<file path="src/rtl/branch_resolve_buffer.sv">
// In-order branch resolution buffer: allocates per dispatched branch, captures the
// out-of-order execute outcome by tag, and releases entries in program order at retire.
module branch_resolve_buffer #(
    parameter int unsigned XLEN  = 32,
    parameter int unsigned DEPTH = 16,
    parameter int unsigned WAYS  = 2,
    parameter int unsigned TAG_W = 6
) (
    input  logic                         clk,
    input  logic                         reset,
    input  logic                         flush_i,
    input  logic [WAYS-1:0]              disp_valid_i,
    input  logic [WAYS*TAG_W-1:0]        disp_tag_i,
    input  logic [WAYS-1:0]              disp_pred_taken_i,
    input  logic [WAYS*XLEN-1:0]         disp_pred_target_i,
    output logic                         disp_ready_o,
    input  logic                         res_valid_i,
    input  logic [TAG_W-1:0]             res_tag_i,
    input  logic                         res_taken_i,
    input  logic [XLEN-1:0]              res_target_i,
    input  logic [XLEN-1:0]              res_pc_i,
    input  logic [WAYS-1:0]              ret_en_i,
    output logic [WAYS-1:0]              ret_mispred_o,
    output logic [WAYS*XLEN-1:0]         ret_target_o,
    output logic                         ret_err_o,
    output logic [$clog2(DEPTH+1)-1:0]   count_o,
    output logic                         full_o,
    output logic                         empty_o
);

    localparam int unsigned PTR_W = $clog2(DEPTH);
    localparam int unsigned CNT_W = $clog2(DEPTH + 1);

    typedef logic [PTR_W-1:0] idx_t;
    typedef logic [PTR_W:0]   ptr_t;
    typedef logic [CNT_W-1:0] cnt_t;

    logic [DEPTH-1:0] valid_q, valid_d;
    logic [DEPTH-1:0] resolved_q, resolved_d;
    logic [DEPTH-1:0] pred_taken_q, pred_taken_d;
    logic [DEPTH-1:0] mispred_q, mispred_d;
    logic [TAG_W-1:0] tag_q [DEPTH];
    logic [TAG_W-1:0] tag_d [DEPTH];
    logic [XLEN-1:0]  pred_target_q [DEPTH];
    logic [XLEN-1:0]  pred_target_d [DEPTH];
    logic [XLEN-1:0]  target_q [DEPTH];
    logic [XLEN-1:0]  target_d [DEPTH];

    ptr_t head_q, head_d;
    ptr_t tail_q, tail_d;
    cnt_t count_q, count_d;
    logic err_q, err_d;

    logic            res_hit;
    idx_t            res_idx;
    logic            res_mispred;
    logic [XLEN-1:0] res_target;

    // Oldest-first search: walk from head so the first hit is the oldest pending match.
    always_comb begin : resolve_search
        idx_t probe;
        probe   = '0;
        res_hit = 1'b0;
        res_idx = '0;
        for (int i = 0; i < int'(DEPTH); i++) begin
            probe = head_q[PTR_W-1:0] + idx_t'(i);
            if (!res_hit && res_valid_i && valid_q[probe] && !resolved_q[probe] &&
                tag_q[probe] == res_tag_i) begin
                res_hit = 1'b1;
                res_idx = probe;
            end
        end
    end

    always_comb begin : redirect_rule
        res_mispred = 1'b0;
        res_target  = '0;
        if (res_taken_i) begin
            if (!pred_taken_q[res_idx] || pred_target_q[res_idx] != res_target_i) begin
                res_mispred = 1'b1;
                res_target  = res_target_i;
            end
        end else if (pred_taken_q[res_idx]) begin
            res_mispred = 1'b1;
            res_target  = res_pc_i + XLEN'(32'd4);
        end
    end

    // Readiness looks only at registered occupancy; same-cycle retires do not help.
    assign disp_ready_o = (int'(DEPTH) - int'(count_q)) >= int'(WAYS);

    always_comb begin : next_state
        idx_t slot;
        cnt_t n_ret;
        cnt_t n_disp;

        valid_d       = valid_q;
        resolved_d    = resolved_q;
        pred_taken_d  = pred_taken_q;
        mispred_d     = mispred_q;
        tag_d         = tag_q;
        pred_target_d = pred_target_q;
        target_d      = target_q;
        head_d        = head_q;
        tail_d        = tail_q;
        count_d       = count_q;
        err_d         = err_q;
        ret_mispred_o = '0;
        ret_target_o  = '0;
        slot          = '0;
        n_ret         = '0;
        n_disp        = '0;

        if (!flush_i) begin
            if (res_hit) begin
                resolved_d[res_idx] = 1'b1;
                mispred_d[res_idx]  = res_mispred;
                target_d[res_idx]   = res_target;
            end

            for (int k = 0; k < int'(WAYS); k++) begin
                if (ret_en_i[k]) begin
                    slot  = head_q[PTR_W-1:0] + idx_t'(k);
                    n_ret = n_ret + cnt_t'(1);
                    if (res_hit && res_idx == slot) begin
                        ret_mispred_o[k]               = res_mispred;
                        ret_target_o[k*XLEN +: XLEN]   = res_target;
                    end else if (valid_q[slot] && resolved_q[slot]) begin
                        ret_mispred_o[k]               = mispred_q[slot];
                        ret_target_o[k*XLEN +: XLEN]   = target_q[slot];
                    end else begin
                        err_d = 1'b1;
                    end
                    valid_d[slot]    = 1'b0;
                    resolved_d[slot] = 1'b0;
                end
            end

            if (disp_ready_o) begin
                for (int k = 0; k < int'(WAYS); k++) begin
                    if (disp_valid_i[k]) begin
                        slot                = tail_q[PTR_W-1:0] + idx_t'(n_disp);
                        valid_d[slot]       = 1'b1;
                        resolved_d[slot]    = 1'b0;
                        tag_d[slot]         = disp_tag_i[k*TAG_W +: TAG_W];
                        pred_taken_d[slot]  = disp_pred_taken_i[k];
                        pred_target_d[slot] = disp_pred_target_i[k*XLEN +: XLEN];
                        n_disp              = n_disp + cnt_t'(1);
                    end
                end
            end

            head_d  = head_q + ptr_t'(n_ret);
            tail_d  = tail_q + ptr_t'(n_disp);
            count_d = count_q + n_disp - n_ret;
        end else begin
            valid_d    = '0;
            resolved_d = '0;
            head_d     = '0;
            tail_d     = '0;
            count_d    = '0;
        end

        if (!reset) begin
            ret_mispred_o = '0;
            ret_target_o  = '0;
        end
    end

    always_ff @(posedge clk) begin
        if (!reset) begin
            valid_q    <= '0;
            resolved_q <= '0;
            head_q     <= '0;
            tail_q     <= '0;
            count_q    <= '0;
            err_q      <= 1'b0;
        end else begin
            valid_q    <= valid_d;
            resolved_q <= resolved_d;
            head_q     <= head_d;
            tail_q     <= tail_d;
            count_q    <= count_d;
            err_q      <= err_d;
        end
    end

    // Payload is qualified by valid/resolved, so it needs no reset.
    always_ff @(posedge clk) begin
        pred_taken_q  <= pred_taken_d;
        mispred_q     <= mispred_d;
        tag_q         <= tag_d;
        pred_target_q <= pred_target_d;
        target_q      <= target_d;
    end

    assign count_o   = count_q;
    assign ret_err_o = err_q;
    assign empty_o   = head_q == tail_q;
    assign full_o    = (head_q[PTR_W] != tail_q[PTR_W]) &&
                       (head_q[PTR_W-1:0] == tail_q[PTR_W-1:0]);

endmodule

</file>
<file path="config.mk">
export PLATFORM = asap7
export DESIGN_NAME = branch_resolve_buffer
export DESIGN_NICKNAME = d
export VERILOG_FILES = /design/src/rtl/branch_resolve_buffer.sv
export SDC_FILE = /design/constraint.sdc
export NUM_CORES = 2
export LEC_CHECK = 0
export BUFFER_PORTS_ARGS = -buffer_cell BUFx2_ASAP7_75t_R
export CORE_ASPECT_RATIO = 0.6
export CORE_MARGIN = 3
export CORE_UTILIZATION = 64
export CORNER = WC
export DETAILED_ROUTE_END_ITERATION = 10
export PLACE_DENSITY = 0.84
export SLEW_MARGIN = 20
export SYNTH_ARGS = -nofsm -noshare
export SYNTH_HDL_FRONTEND = slang
export SYNTH_SLANG_ARGS = --single-unit
</file>
<file path="constraint.sdc">
# times in ps, capacitances in fF
create_clock -name clk -period 2130 [get_ports clk]
set_input_delay 106.5 -clock clk [delete_from_list [all_inputs] [get_ports clk]]
set_output_delay 106.5 -clock clk [all_outputs]
set_load 1 [all_outputs]
</file>
==> flow_summary_export.csv <==
group,metric,value,unit
placed_design,hpwl,27.2,mm
critical_path,critical_path_class,"flop to output port",
layout,fill_cells,8860,
yosys,yosys_warnings,1,
drt,vias_per_cell,10.9,
drt,route.detailed.drc,0,
timing,slew_headroom,1.90,%
min_path,hold_path_class,"input port to flop",
grt,track_usage,19.3,%
layout,num_antenna_cells,0,
pwr,clock_power_share,27.1,%
pwr,p_int,1210,uW
layout,drive_gt1_share,36.9,%
yosys,synthAdderAreaFrac,0.0852,%
grt,grt_pass1_vias,87500,
yosys,syn_nets,10100,
yosys,async_reset_ff_share,0,%
critical_path,start_kind,"flop",
critical_path,cp.required,2023,ps
pwr,p_switching,515,uW
floorplan,num_rows,123,
pwr,power,1740,uW
clock_network,cts_root_buffer,"BUFx16f",
yosys,synthCells,9927,
grt,grt.overflow.total,0,
timing,hold_violations,0,
clock_network,clock_latency,150,ps
drt,wl,42.6,mm
drt,dr_wl_m4,11.7,mm
placed_design,place_area,1160,um2
yosys,seq_area_frac_synth,29.2,%
placed_design,io_buffers,231,
timing,fmax,460,MHz
yosys,synth_compound_area_share,38.8,%
status,outcome,"complete, but fails checks",
timing,timing.final.ws_setup,-42.0,ps
yosys,yosys.area_share.simple,19.3,%
yosys,netlist_area,1200,um2
clock_network,htreeDepth,2,
floorplan,num_io_pins,232,
pwr,power_switching_share,29.6,%
layout,area_growth,1.15,%
drt,drt_first_pass_iters,5,
critical_path,worstPathArrival,2066,ps
layout,final_area,1210,um2
timing,fin_skew,26.5,ps
drt,vias,107000,
grt,grt_max_degree,112,
yosys,syn_avg_cell_area,0.121,um2
clock_network,cts_made_buffers,58,
floorplan,die_y,39.5,um
pwr,p_leak,16.7,uW
floorplan,start_util,64.7,%
floorplan,die_x,61.9,um
yosys,ys_seq_elements,1200,
yosys,ys_types,51,
timing,report.final.slew_viol_count,0,
job,drv_cap,0,
clock_network,cts_num_sinks,1200,
pwr,sequentialPowerShare,41.0,%
drt,drtIter0Drc,5033,
pwr,pwr-share-comb,31.9,%
yosys,synth_top_area_share,29.2,%
timing,finalCritPeriodShare,102,%
drt,ant_nets,0,
yosys,synthXorXnorAreaFrac,1.81,%
pwr,p_per_area,1440,nW/um2
floorplan,die_area,2440,um2
yosys,synth_comb_area_leader,"compound AO/OA/AOI/OAI gates",
clock_network,clockBufferDepth,3,
floorplan,core,1850,um2
timing,tightestPinTransition,314,ps
clock_network,cts_tree,"done",
drt,wl_m2,10.8,mm
grt,grt_pass1_wl,57.6,mm
placed_design,gp_congestion,0.712,
yosys,yosysTopAreaCell,"DFFHQNx1",
status,violations,"negative setup slack",
drt,wl_m3,16.8,mm
yosys,synthTopCellsByArea,"DFFHQNx1 29%, OA21x2 12%, AO221x1 8.0%",
yosys,ys.flop_type,"DFFHQNx1",
clock_network,clkTransAtPathRegs,30,ps
timing,finalCriticalPeriod,2172,ps
critical_path,path_max_fanout,98,
pwr,ir_drop,0.984,mV
layout,fin_nets,9600,
timing,setup_viol,34,
critical_path,end_kind,"output port",
layout,fin_util,65.4,%
drt,post_drt_wl_per_cell,4.32,um
==> final timing paths <==
check                start               end  slack [ps]  cells past startpoint
max reg2reg      head_q[1]      target_q[62]         182                     25
min reg2reg  target_q[211]     target_q[211]          96                      2
max              head_q[1]  ret_mispred_o[0]         -42                     26
min                  reset        count_o[2]          37                      2
==> cell usage after synthesis, types with 38 or more instances <==
cell	number
OA211x2	714
AND3x1	204
OR2x2	44
NAND2x1	1042
AOI22x1	43
OR4x1	107
OA21x2	1443
AO32x1	62
AO22x1	75
XNOR2x2	102
AND2x2	295
NOR3x1	38
BUFx3	91
AOI211x1	56
BUFx2	950
AOI21x1	78
INVx1	1000
OAI21x1	81
AO221x1	655
AO21x1	568
DFFHQNx1	1200
AND4x1	147
OR3x1	427
NOR2x1	103
NAND3x1	40
OA33x2	49
==> what timing repair did <==
item,in CTS,in global routing
setup endpoints to repair,63,65
hold buffers,0,0
pin swaps,2,24
setup buffers,5,37
resized for setup,29,44
cloned,1,9
==> state kept, by name, indices dropped and copies added, names as in the netlist <==
register,flops
resolved_q,16
tail_q,5
target_q,512
pred_taken_q,16
tag_q,96
head_q,5
count_o,5
valid_q,16
pred_target_q,512
mispred_q,16
ret_err_o,1
==> power by group through the flow <==
stage / registers, uW / logic (uW) / clock network, uW
after floorplan: 721 / 469 / 0
after global placement: 728 / 520 / 0
after detailed placement: 729 / 527 / 0
after CTS: 711 / 531 / 464
after global routing: 715 / 564 / 479
final: 713 / 555 / 472
==> cells by family (layout without fill, tap and decap cells) <==
kind of cell             count (synthesis)  count (layout)
AO/OA/AOI/OAI                         3976            3977
XOR/XNOR                               135             140
adder cells (fa/ha/maj)                  5               5
buffers and inverters                 2101            1653
flip-flops                            1200            1200
AND/OR/NAND/NOR                       2510            2513
==> worst max-delay path, cell delays in order (launching register included) <==
cell and delay [ps]:
DFFHQNx3 135, BUFx12f 52, BUFx12f 42, OA211x2 97, OA33x2 64, OA211x2 65, XNOR2x2 47, OR5x1 100
OA31x2 78, AND4x2 57, AO221x1 61, NAND3x1 63, AND4x1 71, OR3x1 40, BUFx6f 53, BUFx5 95
AND2x2 45, OA33x2 36, AND4x1 62, XNOR2x2 61, OR5x1 70, OR5x1 107, OA31x2 70, BUFx6f 52
OR2x4 76, OA211x2 67, BUFx2 42
==> metal layers <==
layer,up-vias,share of wire [%],track usage [%]
M1,34800,-,-
M2,53800,25,40.7
M3,15400,39,32.7
M4,2763,27,16.0
M5,482,6.4,6.31
M6,30,1.2,0.258
M7,-,0.10,0.0745
==> cells in the final DEF (no fill, tap or decap), types with 30 or more instances in the layout <==
| master | instances |
|---|---|
| XOR2x2 | 31 |
| AND3x1 | 197 |
| OR2x2 | 43 |
| DFFHQNx1 | 1196 |
| INVx1 | 997 |
| AOI22x1 | 43 |
| AO21x1 | 566 |
| OA33x2 | 49 |
| OR3x1 | 420 |
| NOR2x1 | 103 |
| OA211x2 | 714 |
| OA21x2 | 1443 |
| NAND2x1 | 1042 |
| AND2x2 | 292 |
| BUFx6f | 31 |
| AO32x1 | 62 |
| AND4x1 | 147 |
| OAI21x1 | 81 |
| NAND3x1 | 40 |
| AOI21x1 | 78 |
| AO211x2 | 31 |
| OA31x2 | 32 |
| AO221x1 | 655 |
| BUFx3 | 54 |
| AOI211x1 | 56 |
| BUFx2 | 388 |
| BUFx5 | 30 |
| AO22x1 | 68 |
| XNOR2x2 | 103 |
| OR4x1 | 106 |
| BUFx24 | 66 |
| NOR3x1 | 37 |
==> final cells by class <==
class	count	area, um2	area share [%]
multi-input cells	6635	721	59.5
flip-flops and latches	1200	350	28.9
repair buffers	542	50.6	4.18
inverters	1001	44.0	3.63
clock buffers	88	32.3	2.67
well taps	371	10.8	0.893
clock inverters	22	3.08	0.254
==> stage by stage <==
step | std cells | hold WS, ps | setup slack (ps) | TNS (ps)
floorplan | 9927 | 93.6 | 519 | 0
global placement | 9661 | 94.9 | 78.0 | 0
detailed placement | 9669 | 94.9 | 49.4 | 0
CTS | 9785 | 25.4 | 1.43 | 0
global route | 9859 | 35.6 | -8.31 | -23.1
finish | 9859 | 36.6 | -42.0 | -617
Power figures use the tool's default switching activity.
